### src/rtl/snake_pkg.sv
// Shared types for the glyph-ROM arbiter: requester IDs, in-flight read tags
// and the default ROM address widths.
package snake_pkg;

  localparam int DEF_NUM_BITS   = 4;
  localparam int DEF_COUNT_BITS = 8;

  typedef enum logic {
    REQ_SCORE = 1'b0,
    REQ_TIME  = 1'b1
  } req_id_e;

  typedef struct packed {
    logic    valid;
    req_id_e owner;
  } tag_t;

  localparam tag_t TAG_EMPTY = '{valid: 1'b0, owner: REQ_SCORE};

  // Round-robin tie-break: the requester that did not win last time goes next.
  function automatic req_id_e rr_other(input req_id_e last_grant);
    return (last_grant == REQ_SCORE) ? REQ_TIME : REQ_SCORE;
  endfunction

endpackage

### src/rtl/tag_delay_line.sv
// Fixed-depth shift register of read tags; follows a shared ROM's pipeline so
// returned data can be routed back to whoever issued the read.
module tag_delay_line
  import snake_pkg::*;
#(
  parameter int DEPTH = 2
) (
  input  logic clk,
  input  logic rst_n,
  input  tag_t in_tag,
  output tag_t out_tag
);

  tag_t [DEPTH-1:0] stages;

  // NOTE: every stage is cleared on reset, unlike a data RAM: a stale valid bit
  // would surface as a phantom return. Non-blocking updates make the shift safe.
  always_ff @(posedge clk or negedge rst_n) begin
    if (!rst_n) begin
      stages <= '0;
    end else begin
      stages[0] <= in_tag;
      for (int i = 1; i < DEPTH; i++) begin
        stages[i] <= stages[i-1];
      end
    end
  end

  assign out_tag = stages[DEPTH-1];

endmodule

### src/rtl/number_rom_arbiter.sv
// Round-robin arbiter sharing the digit-glyph ROM between the score and time
// controllers, with a tag pipeline that routes each returned pixel to its owner.
module number_rom_arbiter
  import snake_pkg::*;
#(
  parameter int ROM_LATENCY   = 1,
  parameter int NUM_BITS      = DEF_NUM_BITS,
  parameter int COUNT_BITS    = DEF_COUNT_BITS,
  parameter int CONFLICT_BITS = 16
) (
  input  logic                     clock_25,
  input  logic                     reset,
  input  logic                     score_req,
  input  logic [NUM_BITS-1:0]      score_number,
  input  logic [COUNT_BITS-1:0]    score_count,
  input  logic                     time_req,
  input  logic [NUM_BITS-1:0]      time_number,
  input  logic [COUNT_BITS-1:0]    time_count,
  input  logic                     number_pixel,
  output logic [NUM_BITS-1:0]      selected_number,
  output logic [COUNT_BITS-1:0]    number_count,
  output logic                     score_gnt,
  output logic                     time_gnt,
  output logic                     score_pixel,
  output logic                     score_pixel_valid,
  output logic                     time_pixel,
  output logic                     time_pixel_valid,
  output logic [CONFLICT_BITS-1:0] conflict_count
);

  localparam int TAG_DEPTH = 1 + ROM_LATENCY;

  req_id_e                last_grant;
  logic                   grant_valid;
  req_id_e                grant_id;
  logic [NUM_BITS-1:0]    win_number;
  logic [COUNT_BITS-1:0]  win_count;
  tag_t                   issue_tag;
  tag_t                   tail_tag;

  // NOTE: every signal gets a default first so no path through this block
  // leaves a value unassigned, which would infer a latch.
  always_comb begin
    grant_valid = 1'b0;
    grant_id    = REQ_SCORE;
    if (score_req && time_req) begin
      grant_valid = 1'b1;
      grant_id    = rr_other(last_grant);
    end else if (score_req) begin
      grant_valid = 1'b1;
      grant_id    = REQ_SCORE;
    end else if (time_req) begin
      grant_valid = 1'b1;
      grant_id    = REQ_TIME;
    end
  end

  // Idle cycles drive 0/0 so an unused ROM address is always well defined.
  always_comb begin
    win_number = '0;
    win_count  = '0;
    if (grant_valid) begin
      if (grant_id == REQ_SCORE) begin
        win_number = score_number;
        win_count  = score_count;
      end else begin
        win_number = time_number;
        win_count  = time_count;
      end
    end
  end

  assign score_gnt = reset && grant_valid && (grant_id == REQ_SCORE);
  assign time_gnt  = reset && grant_valid && (grant_id == REQ_TIME);

  always_ff @(posedge clock_25 or negedge reset) begin
    if (!reset) begin
      selected_number <= '0;
      number_count    <= '0;
    end else begin
      selected_number <= win_number;
      number_count    <= win_count;
    end
  end

  // Reset to time so that score wins the first conflict after reset.
  always_ff @(posedge clock_25 or negedge reset) begin
    if (!reset) begin
      last_grant <= REQ_TIME;
    end else if (grant_valid) begin
      last_grant <= grant_id;
    end
  end

  always_ff @(posedge clock_25 or negedge reset) begin
    if (!reset) begin
      conflict_count <= '0;
    end else if (score_req && time_req && (conflict_count != '1)) begin
      conflict_count <= conflict_count + CONFLICT_BITS'(1);
    end
  end

  assign issue_tag = '{valid: grant_valid, owner: grant_id};

  tag_delay_line #(
    .DEPTH (TAG_DEPTH)
  ) u_tag_delay_line (
    .clk     (clock_25),
    .rst_n   (reset),
    .in_tag  (issue_tag),
    .out_tag (tail_tag)
  );

  // The tail tag lines up with the cycle in which number_pixel is valid.
  assign score_pixel_valid = tail_tag.valid && (tail_tag.owner == REQ_SCORE);
  assign time_pixel_valid  = tail_tag.valid && (tail_tag.owner == REQ_TIME);
  assign score_pixel       = score_pixel_valid && number_pixel;
  assign time_pixel        = time_pixel_valid && number_pixel;

endmodule
### config.mk
export PLATFORM = ihp-sg13g2
export DESIGN_NAME = number_rom_arbiter
export DESIGN_NICKNAME = d
export VERILOG_FILES = /design/src/rtl/snake_pkg.sv /design/src/rtl/tag_delay_line.sv /design/src/rtl/number_rom_arbiter.sv
export SDC_FILE = /design/constraint.sdc
export NUM_CORES = 1
export LEC_CHECK = 0
export ABC_AREA = 1
export BUFFER_PORTS_ARGS = -buffer_cell sg13g2_buf_2
export CAP_MARGIN = 30
export CORE_MARGIN = 22
export CORE_UTILIZATION = 46
export DETAILED_ROUTE_END_ITERATION = 8
export GPL_ROUTABILITY_DRIVEN = 1
export PLACE_DENSITY = 0.75
export RECOVER_POWER = 100
export SYNTH_ARGS = -nofsm -noshare
export SYNTH_HDL_FRONTEND = slang
export SYNTH_SLANG_ARGS = --single-unit
### constraint.sdc
create_clock -name clock_25 -period 2 [get_ports clock_25]
set_input_delay 0.1 -clock clock_25 [delete_from_list [all_inputs] [get_ports clock_25]]
set_output_delay 0.1 -clock clock_25 [all_outputs]
set_load 0.005 [all_outputs]
==> results of run 1 <==
==> flip-flops by register name, summed over array words and instances (netlist names) <==
signal and flops:
conflict_count 16, number_count 8, selected_number 4, u_tag_delay_line.out_tag 2, u_tag_delay_line.stages 2, last_grant 1
==> cells by family after synthesis <==
kind of cell | after synthesis
AND/OR/NAND/NOR | 88
XOR/XNOR | 7
AO/OA/AOI/OAI | 20
flip-flops | 33
buffers and inverters | 37
==> power by group <==
group / switching (W) / total [W] / internal [W]
clock: 0.000155 / 0.000331 / 0.000175
combinational: 0.0000898 / 0.000171 / 0.0000814
sequential: 0.0000326 / 0.00100 / 0.000968
==> synth_stat cells, drive strengths merged <==
cell type	instances	area (um2)
buf	6	74.39
nand3	17	154.2
o21ai	15	136.1
a21oi	4	36.29
xor2	3	43.55
nor3	4	58.06
nor2b	5	45.36
nand4	1	10.89
xnor2	4	58.06
nand2	50	442.7
nor2	11	79.83
dfrbpq	33	1617
a21o	1	12.70
inv	31	170.6
==> layout make-up <==
type | instances | area, um2 | area share (%)
inverter | 31 | 170.6 | 4.712
multi-input combinational | 115 | 1056 | 29.17
clock inverter | 7 | 38.10 | 1.053
clock buffer | 9 | 130.6 | 3.609
sequential | 33 | 1617 | 44.66
timing repair buffer | 75 | 607.8 | 16.79
==> critical path, cell delays in order (launching register included) <==
cell	delay (ns)
dfrbpq_1	0.24
nand2_2	0.10
nor3_2	0.09
nand4_1	0.20
nor3_2	0.17
nand3_1	0.21
nor3_2	0.14
nand3_1	0.15
nand2_2	0.13
buf_8	0.11
nand2_1	0.06
nand2_2	0.03
==> routing by layer <==
layer / share of wire (%) / up-vias
Metal5: 0 / -
Metal4: 0.76 / 0
Metal3: 39 / 13
Metal2: 60 / 515
Metal1: - / 762
==> per-stage QoR <==
stage               cells  power [W]  instance area (um2)  utilization [%]  worst slack [ns]
CTS                   270   0.001533                 3707            61.54            0.2414
detailed placement    254   0.001201                 3538            58.73            0.2546
floorplan             185   0.001098                 2939                -            0.3822
global placement      254   0.001201                 3538            58.73            0.3339
finish                270   0.001503                 3620            60.09            0.2435
global route          270   0.001567                 3620            60.09           0.02050
==> worst paths after layout <==
path,startpoint,end,slack [ns],depth (start not counted)
worst max-delay path,conflict_count[0]$_DFFE_PN0P_,conflict_count[8]$_DFFE_PN0P_,0.24,11
worst min-delay path,score_count[2],number_count[2]$_DFF_PN0_,0.04,3
worst max register to register,conflict_count[0]$_DFFE_PN0P_,conflict_count[8]$_DFFE_PN0P_,0.24,11
worst min register to register,u_tag_delay_line.stages[0]$_DFF_PN0_,u_tag_delay_line.out_tag[0]$_DFF_PN0_,0.19,0
max in group asynchronous,reset,number_count[1]$_DFF_PN0_,1.31,3
min in group asynchronous,reset,conflict_count[3]$_DFFE_PN0P_,0.19,1
==> metrics.md, run 1 <==
| Metric | Value |
|---|---|
| Status | `finished, final reports clean` |
| IO Count | `63` |
| Syn Nets | `214` |
| Vias in the first global route | `1381` |
| Minimum clock period | `1.756 ns` |
| CTS resizes | `0` |
| Root buf cell | `buf_4` |
| Startpoint types | `register` |
| Library cells used by synthesis | `19` |
| TritonRoute pass-1 iters | `4` |
| Area share of and/or/nand/nor cells after synthesis | `26.91%` |
| Hold Path Class | `input port to register` |
| Hold buffers post-CTS | `0` |
| Rel. slew slack | `90.58%` |
| Cell count after synthesis | `185` |
| Crit-path max FO | `7` |
| Share of cells above drive strength 1 | `20.74%` |
| Register area share after synthesis | `55.00%` |
| Well Taps | `0` |
| Post-synthesis xor/xnor area fraction | `3.457%` |
| Sum Neg Setup Slack | `0 ns` |
| Antenna cells | `0` |
| Max-slew violation count | `0` |
| Largest family of logic cells by synthesized area | `simple AND/OR/NAND/NOR gates` |
| Max Buffers Root-to-Sink | `2` |
| Largest net degree at the start of global routing | `9` |
| Tcrit/Tclk final | `87.82%` |
| Core Region | `6024 um2` |
| Post-DP HPWL | `4.590 mm` |
| Initial Util | `48.80%` |
| CTS tree | `done` |
| Complex-gate fraction of the synthesized area | `6.296%` |
| WL Metal4 | `42 um` |
| Global routing's busiest layer | `Metal2` |
| Row count | `20` |
| Mux contribution to synthesized area | `0%` |
| Synth Warn # | `1` |
| Htree depth | `3` |
| Final Hold Fails | `0` |
| Slew @ Worst Pin | `0.2361 ns` |
| Post-DR wirelength/cell | `20.39 um` |
| Port Buffer Count | `62` |
| Fmax | `0.5693 GHz` |
| Critical path required time | `2.10 ns` |
| Die Y | `123.9 um` |
| Layout fillers | `359` |
| First-pass GRT wire length | `8.913 mm` |
| Clock Skews | `0.003354 ns` |
| Remaining DRCs | `0` |
| WHS | `0.04380 ns` |
| CP endpoint kind | `register` |
| Final #Nets | `294` |
| RSZ-0062 raised after global routing | `no` |
| Antenna-violating nets left | `0` |
| P&R area growth vs syn | `23.15%` |
| Grt Metal3 use | `7.393%` |
| Synthesized area per cell | `15.89 um2` |
| Die W | `123.9 um` |
| Mapped cell area | `2939 um2` |
| Metal3 WL | `2.131 mm` |
| Total CTS buffers | `9` |
| Final setup vio count | `0` |
| Worst vdd ir | `3.073 mV` |
| Commonest non-fill, non-tap cell in the layout | `buf_1` |
| Wl on Metal2 | `3.329 mm` |
| 1st-iter DRT viols | `44` |
| DIE AREA | `15360 um2` |
| Clock sink count | `33` |
| Total GRT Usage | `5.303%` |
| Flops & latches, synth | `33` |
| Initial antenna violation count | `0` |
| Global Route Metal2 Usage | `14.77%` |
| Worst-Skew Late Latency | `0.22 ns` |
| Max-fanout violation count | `0` |
| Max Cap Violations | `0` |
| Vias per cell | `4.778` |
| Pwr per Cell Area | `415.1 nW/um2` |
| Leakage | `162.8 nW` |
| Metal4 usage | `0%` |
| RD Place Congestion | `0.5118` |
| Most frequent cells in the layout | `buf_1, inv_1, nand2_1` |
| WL final | `5.504 mm` |
| Post-CTS setup buffer count | `0` |
| Vias | `1290` |
| Clock transition at the registers of the reported paths | `0.04 ns` |
| Crit path kind | `register to register` |
| Worst EP arrival | `1.86 ns` |
| Grt ovf | `0` |
Note: power is estimated with default switching activity, not from simulation.
==> inputs of run 2 (changes only) <==
Settings changed: SYNTH_HIERARCHICAL set to 1.
==> run 2 against run 1 <==
  * Worst hold slack got worse by 0.0037 ns
  * Clock skew barely moved
  * Power up 0.11%
  * Core utilization decreased by 2.2 points
  * Synthesized cell count up 1.1%
  * Global-route usage hardly changed
==> metrics.md, run 2 <==
| Metric | Value |
|---|---|
| Status | `finished, final reports clean (unchanged)` |
| Fin area | `3660 um2 (was 3620 um2)` |
| Max FFs per register | `16 (unchanged)` |
| Synth cell count leaders | `dfrbpq_1, inv_1, nand2_1, nand2_2, nand3_1 (unchanged)` |
| Most frequent cells in the layout | `buf_1, inv_1, dfrbpq_1 (was buf_1, inv_1, nand2_1)` |
| Setup crit end | `conflict_count[11]$_DFFE_PN0P_ (was conflict_count[8]$_DFFE_PN0P_)` |
| Max Buffers Root-to-Sink | `2 (unchanged)` |
| Post-synth top area share | `54.73% (was 55.00%)` |
| Worst vdd ir | `4.353 mV (was 3.073 mV)` |
| Max-slew violation count | `0 (unchanged)` |
| P&R area growth vs syn | `23.89% (was 23.15%)` |
| Antenna-violating nets left | `0 (unchanged)` |
| Crit path kind | `register to register (unchanged)` |
| Synth Flop Type | `dfrbpq_1 (unchanged)` |
| Critical path required time | `2.11 ns (was 2.10 ns)` |
| Flops & latches, synth | `33 (unchanged)` |
| Dpl ws | `0.1192 ns (was 0.2546 ns)` |
| Worst EP arrival | `1.93 ns (was 1.86 ns)` |
| Htree depth | `3 (unchanged)` |
| Mapped cell area | `2954 um2 (was 2939 um2)` |
| Setup WS post-layout | `0.1763 ns (was 0.2435 ns)` |
| R2R Setup Slk | `0.18 ns (was 0.24 ns)` |
| Post-DR wirelength/cell | `20.55 um (was 20.39 um)` |
| Register area share after synthesis | `54.73% (was 55.00%)` |
| Worst-case reg-to-reg path depth | `12 (was 11)` |
| IO Count | `63 (unchanged)` |
| Well Taps | `0 (unchanged)` |
| Critical-path top delay cell | `dfrbpq_1 (unchanged)` |
| Final Hold Fails | `0 (unchanged)` |
| WL final | `5.630 mm (was 5.504 mm)` |
| Clock Skews | `0.003211 ns (was 0.003354 ns)` |
| Port Buffer Count | `62 (unchanged)` |
| Vias per cell | `4.781 (was 4.778)` |
| First-pass GRT wire length | `8.712 mm (was 8.913 mm)` |
| Remaining DRCs | `0 (unchanged)` |
| Count leader, synth | `dfrbpq_1 (unchanged)` |
| Total CTS buffers | `9 (unchanged)` |
| Synth top area cells | `dfrbpq_1, nand2_2, nand2_1 (unchanged)` |
| TritonRoute pass-1 iters | `4 (unchanged)` |
| Max Cap Violations | `0 (unchanged)` |
| DIE AREA | `15410 um2 (was 15360 um2)` |
| Synthesized area per cell | `15.80 um2 (was 15.89 um2)` |
| Tcrit/Tclk final | `91.19% (was 87.82%)` |
| CP endpoint kind | `register (unchanged)` |
| Die W | `124.1 um (was 123.9 um)` |
| Fmax | `0.5483 GHz (was 0.5693 GHz)` |
| Layout fillers | `367 (was 359)` |
| Top flop regs | `conflict_count: 16 flops, number_count: 8 flops, selected_number: 4 flops (unchanged)` |
| Clock sink count | `33 (unchanged)` |
| Final #Nets | `298 (was 294)` |
| Cell count after synthesis | `187 (was 185)` |
| Slowest stage delay, CP | `0.23 ns (was 0.24 ns)` |
| Root buf cell | `buf_4 (unchanged)` |
| Max-fanout violation count | `0 (unchanged)` |
| Pwr per Cell Area | `411.0 nW/um2 (was 415.1 nW/um2)` |
| Worst Setup SP | `conflict_count[0]$_DFFE_PN0P_ (unchanged)` |
| Rel. slew slack | `89.75% (was 90.58%)` |
| FF-to-FF Start | `conflict_count[0]$_DFFE_PN0P_ (unchanged)` |
| Initial Util | `46.70% (was 48.80%)` |
| Slew @ Worst Pin | `0.2569 ns (was 0.2361 ns)` |
| Synth Warn # | `4 (was 1)` |
| Vias in the first global route | `1345 (was 1381)` |
| Leakage | `181.0 nW (was 162.8 nW)` |
| 1st-iter DRT viols | `68 (was 44)` |
| RR Endpoint | `conflict_count[11]$_DFFE_PN0P_ (was conflict_count[8]$_DFFE_PN0P_)` |
| Synth area leader | `dfrbpq_1 (unchanged)` |
| Final setup vio count | `0 (unchanged)` |
| Startpoint types | `register (unchanged)` |
| Hold Path Class | `input port to register (unchanged)` |
| Post-DP HPWL | `4.598 mm (was 4.590 mm)` |
| Antenna cells | `0 (unchanged)` |
| Worst-Skew Late Latency | `0.22 ns (about the same)` |
| Tot Pwr | `0.001504 W (was 0.001503 W)` |
| Reg with most FFs | `conflict_count (unchanged)` |
| Minimum clock period | `1.824 ns (was 1.756 ns)` |
| Die Y | `124.1 um (was 123.9 um)` |
| Crit-path max FO | `8 (was 7)` |
| Total GRT Usage | `5.260% (was 5.303%)` |
| Row count | `21 (was 20)` |
| CP Cell Sequence | `nand2_2 > nor3_2 > nand4_1 > buf_2 > nor3_2 > nand3_1 > nor3_2 > nand3_1 > buf_1 > buf_2 > nand3_1 > nand2_2 (was nand2_2 > nor3_2 > nand4_1 > nor3_2 > nand3_1 > nor3_2 > nand3_1 > nand2_2 > buf_8 > nand2_1 > nand2_2)` |
| Core Region | `6325 um2 (was 6024 um2)` |
| Vias | `1310 (was 1290)` |
| Syn Nets | `216 (was 214)` |
| Largest net degree at the start of global routing | `9 (unchanged)` |
| Commonest non-fill, non-tap cell in the layout | `buf_1 (unchanged)` |
| Share of cells above drive strength 1 | `23.36% (was 20.74%)` |
| RD Place Congestion | `0.5051 (was 0.5118)` |
| Min-Delay Path Depth | `3 (unchanged)` |
| Placed Area | `3516 um2 (was 3538 um2)` |
| Initial antenna violation count | `0 (unchanged)` |
| Grt ovf | `0 (unchanged)` |
| CTS tree | `done (unchanged)` |
| Library cells used by synthesis | `19 (unchanged)` |
| Clock transition at the registers of the reported paths | `0.04 ns (about the same)` |
run 2: cell types whose count changed in the layout (fill, tap and decap cells not counted):
cell,change
buf_1,+2
buf_8,-1
buf_2,+3
nand2_1,-6
nand2_2,+6
run 2: critical path, delay by kind of cell (launching register included):
| family | cells | cell delay (ns) |
|---|---|---|
| buffers and inverters | 3 | 0.40 |
| AND/OR/NAND/NOR | 9 | 1.06 |
| flip-flops | 1 | 0.23 |
run 2: worst min-delay path by stage:
stage                                              start                                     to  slack, ns
global route                             score_number[0]           selected_number[0]$_DFF_PN0_       0.03
detailed placement  u_tag_delay_line/stages[0]$_DFF_PN0_  u_tag_delay_line/out_tag[0]$_DFF_PN0_       0.18
floorplan           u_tag_delay_line/stages[0]$_DFF_PN0_  u_tag_delay_line/out_tag[0]$_DFF_PN0_       0.18
global placement    u_tag_delay_line/stages[0]$_DFF_PN0_  u_tag_delay_line/out_tag[0]$_DFF_PN0_       0.18
CTS                                       score_count[6]              number_count[6]$_DFF_PN0_       0.03
finish                                   score_number[0]           selected_number[0]$_DFF_PN0_       0.04
run 2: report_power, final:
group	internal [W]	total, W	switching (W)
Clock	0.000175	0.000334	0.000159
Combinational	0.0000803	0.000172	0.0000913
Sequential	0.000968	0.000999	0.0000309
run 2: area by class of cell:
cell class | instances | area [um2] | area share (%)
repair buffers | 79 | 626.0 | 17.10
clock buffers | 9 | 130.6 | 3.570
inverters | 31 | 170.6 | 4.660
flip-flops and latches | 33 | 1617 | 44.17
clock inverters | 7 | 38.10 | 1.041
multi-input cells | 115 | 1078 | 29.45
run 2: cell families after synthesis:
kind of cell,share of synthesized area [%]
flops,54.73
simple gates,26.78
compound gates,6.265
xor+xnor,3.440
buf+inv,8.784
run 2: layer usage:
metal   share of wire [%]  global-route usage, %  wire [um]
Metal2                 60                  14.45       3382
Metal3                 38                  7.490       2124
Metal4                2.2                      0        123
Metal5                  0                      0          0
run 2: stage by stage:
step | utilization, % | cells | hold slack, ns | setup TNS (ns)
after floorplan | - | 187 | 0.1836 | 0
after global placement | 55.59 | 253 | 0.1843 | 0
after detailed placement | 55.59 | 253 | 0.1845 | 0
after CTS | 58.26 | 269 | 0.03006 | 0
after global routing | 57.86 | 274 | 0.02537 | -0.04309
final | 57.86 | 274 | 0.04011 | 0
run 2: timing repair:
action                                  4_1_cts  5_1_grt
setup buffers                                 0        5
hold buffers                                  0        0
gates resized for setup                       0        1
hold endpoints to repair                      0        0
endpoints found under the setup margin        0       10
==> inputs of run 3 (changes only) <==
Clock period 2 ns to 2.3 ns, I/O delays scaled along.
==> run 3 against run 2 <==
  * Maximum frequency decreased by 7.9%
  * Core utilization fell by 0.95 points
  * Non-clock buffer count decreased by 6
  * Clock power decreased by 13%
  * Worst hold slack better by 0.023 ns
  * Routed wire length fell by 4.0%
  * Via count is 0.99% higher
  * First-iteration DRC count is 26% lower
  * Final cell count down 2.2%
  * Clock skew increased by 0.0047 ns
  * Setup slack improved by 0.14 ns
  * Largest power group unchanged
==> metrics.md, run 3 (synthesis results as in run 2) <==
| Metric | Value |
|---|---|
| Status | `finished, final reports clean (unchanged)` |
| Worst Setup SP | `conflict_count[0]$_DFFE_PN0P_ (unchanged)` |
| Total CTS buffers | `9 (unchanged)` |
| RR Endpoint | `conflict_count[9]$_DFFE_PN0P_ (was conflict_count[11]$_DFFE_PN0P_)` |
| Worst-case reg-to-reg path depth | `11 (was 12)` |
| Grt ovf | `0 (unchanged)` |
| Crit path depth | `11 (was 12)` |
| DIE AREA | `15410 um2 (unchanged)` |
| Clock sink count | `33 (unchanged)` |
| Port Buffer Count | `62 (unchanged)` |
| Min-Delay Path Depth | `3 (unchanged)` |
| Vias in the first global route | `1378 (was 1345)` |
| Max FFs per register | `16 (unchanged)` |
| Hold Path Class | `input port to register (unchanged)` |
| Final Hold Fails | `0 (unchanged)` |
| Post-DP HPWL | `4.353 mm (was 4.598 mm)` |
| RD Place Congestion | `0.5102 (was 0.5051)` |
| Slew @ Worst Pin | `0.2672 ns (was 0.2569 ns)` |
| Startpoint types | `register (unchanged)` |
| Crit path kind | `register to register (unchanged)` |
| Final setup vio count | `0 (unchanged)` |
| Placed Area | `3507 um2 (was 3516 um2)` |
| Clock Skews | `0.007877 ns (was 0.003211 ns)` |
| Share of cells above drive strength 1 | `21.64% (was 23.36%)` |
| WL final | `5.407 mm (was 5.630 mm)` |
| Clock transition at the registers of the reported paths | `0.04 ns (about the same)` |
| Critical path required time | `2.40 ns (was 2.11 ns)` |
| Slowest stage delay, CP | `0.23 ns (about the same)` |
| Sum Neg Setup Slack | `0 ns (unchanged)` |
| Reg with most FFs | `conflict_count (unchanged)` |
| Worst vdd ir | `4.523 mV (was 4.353 mV)` |
| Largest net degree at the start of global routing | `9 (unchanged)` |
| Hold buffers post-CTS | `0 (unchanged)` |
| Crit-path max FO | `8 (unchanged)` |
| Top flop regs | `conflict_count: 16 flops, number_count: 8 flops, selected_number: 4 flops (unchanged)` |
| Tot Pwr | `0.001306 W (was 0.001504 W)` |
| Pwr per Cell Area | `362.7 nW/um2 (was 411.0 nW/um2)` |
| Top delay family on crit path | `simple AND/OR/NAND/NOR gates (unchanged)` |
| Vias per cell | `4.937 (was 4.781)` |
| Max Buffers Root-to-Sink | `2 (unchanged)` |
| FF-to-FF Start | `conflict_count[0]$_DFFE_PN0P_ (unchanged)` |
| Core Region | `6325 um2 (unchanged)` |
| Dpl ws | `0.3745 ns (was 0.1192 ns)` |
| CP Cell Sequence | `nand2_1 > nor3_2 > nand4_1 > nor3_2 > nand3_1 > nor3_2 > nand3_1 > buf_1 > buf_1 > nand3_1 > nand2_2 (was nand2_2 > nor3_2 > nand4_1 > buf_2 > nor3_2 > nand3_1 > nor3_2 > nand3_1 > buf_1 > buf_2 > nand3_1 > nand2_2)` |
| Total GRT Usage | `5.096% (was 5.260%)` |
| Leakage | `180.8 nW (was 181.0 nW)` |
| Final #Nets | `292 (was 298)` |
| Remaining DRCs | `0 (unchanged)` |
| Die Y | `124.1 um (unchanged)` |
| Htree depth | `3 (unchanged)` |
| Setup WS post-layout | `0.3192 ns (was 0.1763 ns)` |
| TritonRoute pass-1 iters | `4 (unchanged)` |
| Antenna cells | `0 (unchanged)` |
| First-pass GRT wire length | `8.589 mm (was 8.712 mm)` |
| IO Count | `63 (unchanged)` |
| Root buf cell | `buf_4 (unchanged)` |
| Core Util, Final | `56.91% (was 57.86%)` |
| CTS resizes | `0 (unchanged)` |
| Initial Util | `46.70% (unchanged)` |
| Critical-path top delay cell | `nand4_1 (was dfrbpq_1)` |
| RSZ-0062 raised after global routing | `no` |
| Die W | `124.1 um (unchanged)` |
| Setup crit end | `conflict_count[9]$_DFFE_PN0P_ (was conflict_count[11]$_DFFE_PN0P_)` |
| Initial antenna violation count | `0 (unchanged)` |
| Post-CTS setup buffer count | `0 (unchanged)` |
| R2R Setup Slk | `0.32 ns (was 0.18 ns)` |
| CP endpoint kind | `register (unchanged)` |
| Max Cap Violations | `0 (unchanged)` |
| Worst EP arrival | `2.08 ns (was 1.93 ns)` |
| Antenna-violating nets left | `0 (unchanged)` |
| 1st-iter DRT viols | `50 (was 68)` |
| Post-DR wirelength/cell | `20.18 um (was 20.55 um)` |
| Max-slew violation count | `0 (unchanged)` |
| Max-fanout violation count | `0 (unchanged)` |
| Layout fillers | `384 (was 367)` |
| Commonest non-fill, non-tap cell in the layout | `buf_1 (unchanged)` |
| Vias | `1323 (was 1310)` |
| Well Taps | `0 (unchanged)` |
| Rel. slew slack | `89.34% (was 89.75%)` |
| P&R area growth vs syn | `21.87% (was 23.89%)` |
| Row count | `21 (unchanged)` |
| Tcrit/Tclk final | `86.12% (was 91.19%)` |
| CTS tree | `done (unchanged)` |
| Most frequent cells in the layout | `buf_1, inv_1, dfrbpq_1 (unchanged)` |
| Worst path bufs/invs | `2 (was 3)` |
| Fin area | `3600 um2 (was 3660 um2)` |
| Minimum clock period | `1.981 ns (was 1.824 ns)` |
| Worst-Skew Late Latency | `0.22 ns (about the same)` |
| Fmax | `0.5048 GHz (was 0.5483 GHz)` |
## run 3: cell types whose count changed in the layout (fill, tap and decap cells not counted), sizes merged
cell | before | now
buf | 88 | 82
## run 3: how the worst min path moves through the flow
stage,endpoint,from,slack [ns]
global route,selected_number[1]$_DFF_PN0_,score_number[1],0.05
CTS,selected_number[0]$_DFF_PN0_,score_number[0],0.05
detailed placement,u_tag_delay_line/out_tag[0]$_DFF_PN0_,u_tag_delay_line/stages[0]$_DFF_PN0_,0.18
finish,selected_number[0]$_DFF_PN0_,score_number[0],0.06
global placement,u_tag_delay_line/out_tag[0]$_DFF_PN0_,u_tag_delay_line/stages[0]$_DFF_PN0_,0.18
floorplan,u_tag_delay_line/out_tag[0]$_DFF_PN0_,u_tag_delay_line/stages[0]$_DFF_PN0_,0.18
## run 3: per-layer routing
| metal | wire length (um) | GRT usage, % |
|---|---|---|
| Metal5 | 0 | 0 |
| Metal3 | 2157 | 7.673 |
| Metal4 | 32 | 0 |
| Metal2 | 3217 | 13.44 |
## run 3: cell type report
cell class | count | area (um2) | area share, %
clock inverters | 7 | 38.10 | 1.058
repair buffers | 73 | 577.0 | 16.03
inverters | 31 | 170.6 | 4.738
clock buffers | 9 | 130.6 | 3.629
flip-flops and latches | 33 | 1617 | 44.91
multi-input cells | 115 | 1067 | 29.64
## run 3: report_power, final
| group | internal, W | switching, W |
|---|---|---|
| clock | 0.000152 | 0.000140 |
| sequential | 0.000842 | 0.0000254 |
| combinational | 0.0000687 | 0.0000776 |
## run 3: worst register-to-register path: stages (launching register included)
cell,delay (ns)
dfrbpq_1,0.22
nand2_1,0.13
nor3_2,0.17
nand4_1,0.23
nor3_2,0.18
nand3_1,0.21
nor3_2,0.14
nand3_1,0.13
buf_1,0.16
buf_1,0.17
nand3_1,0.08
nand2_2,0.05
## run 3: stage by stage
stage / cells / hold slack (ns)
after global placement: 252 / 0.1840
after CTS: 268 / 0.05462
final: 268 / 0.06352
after detailed placement: 252 / 0.1842
after global routing: 268 / 0.04671
after floorplan: 187 / 0.1836
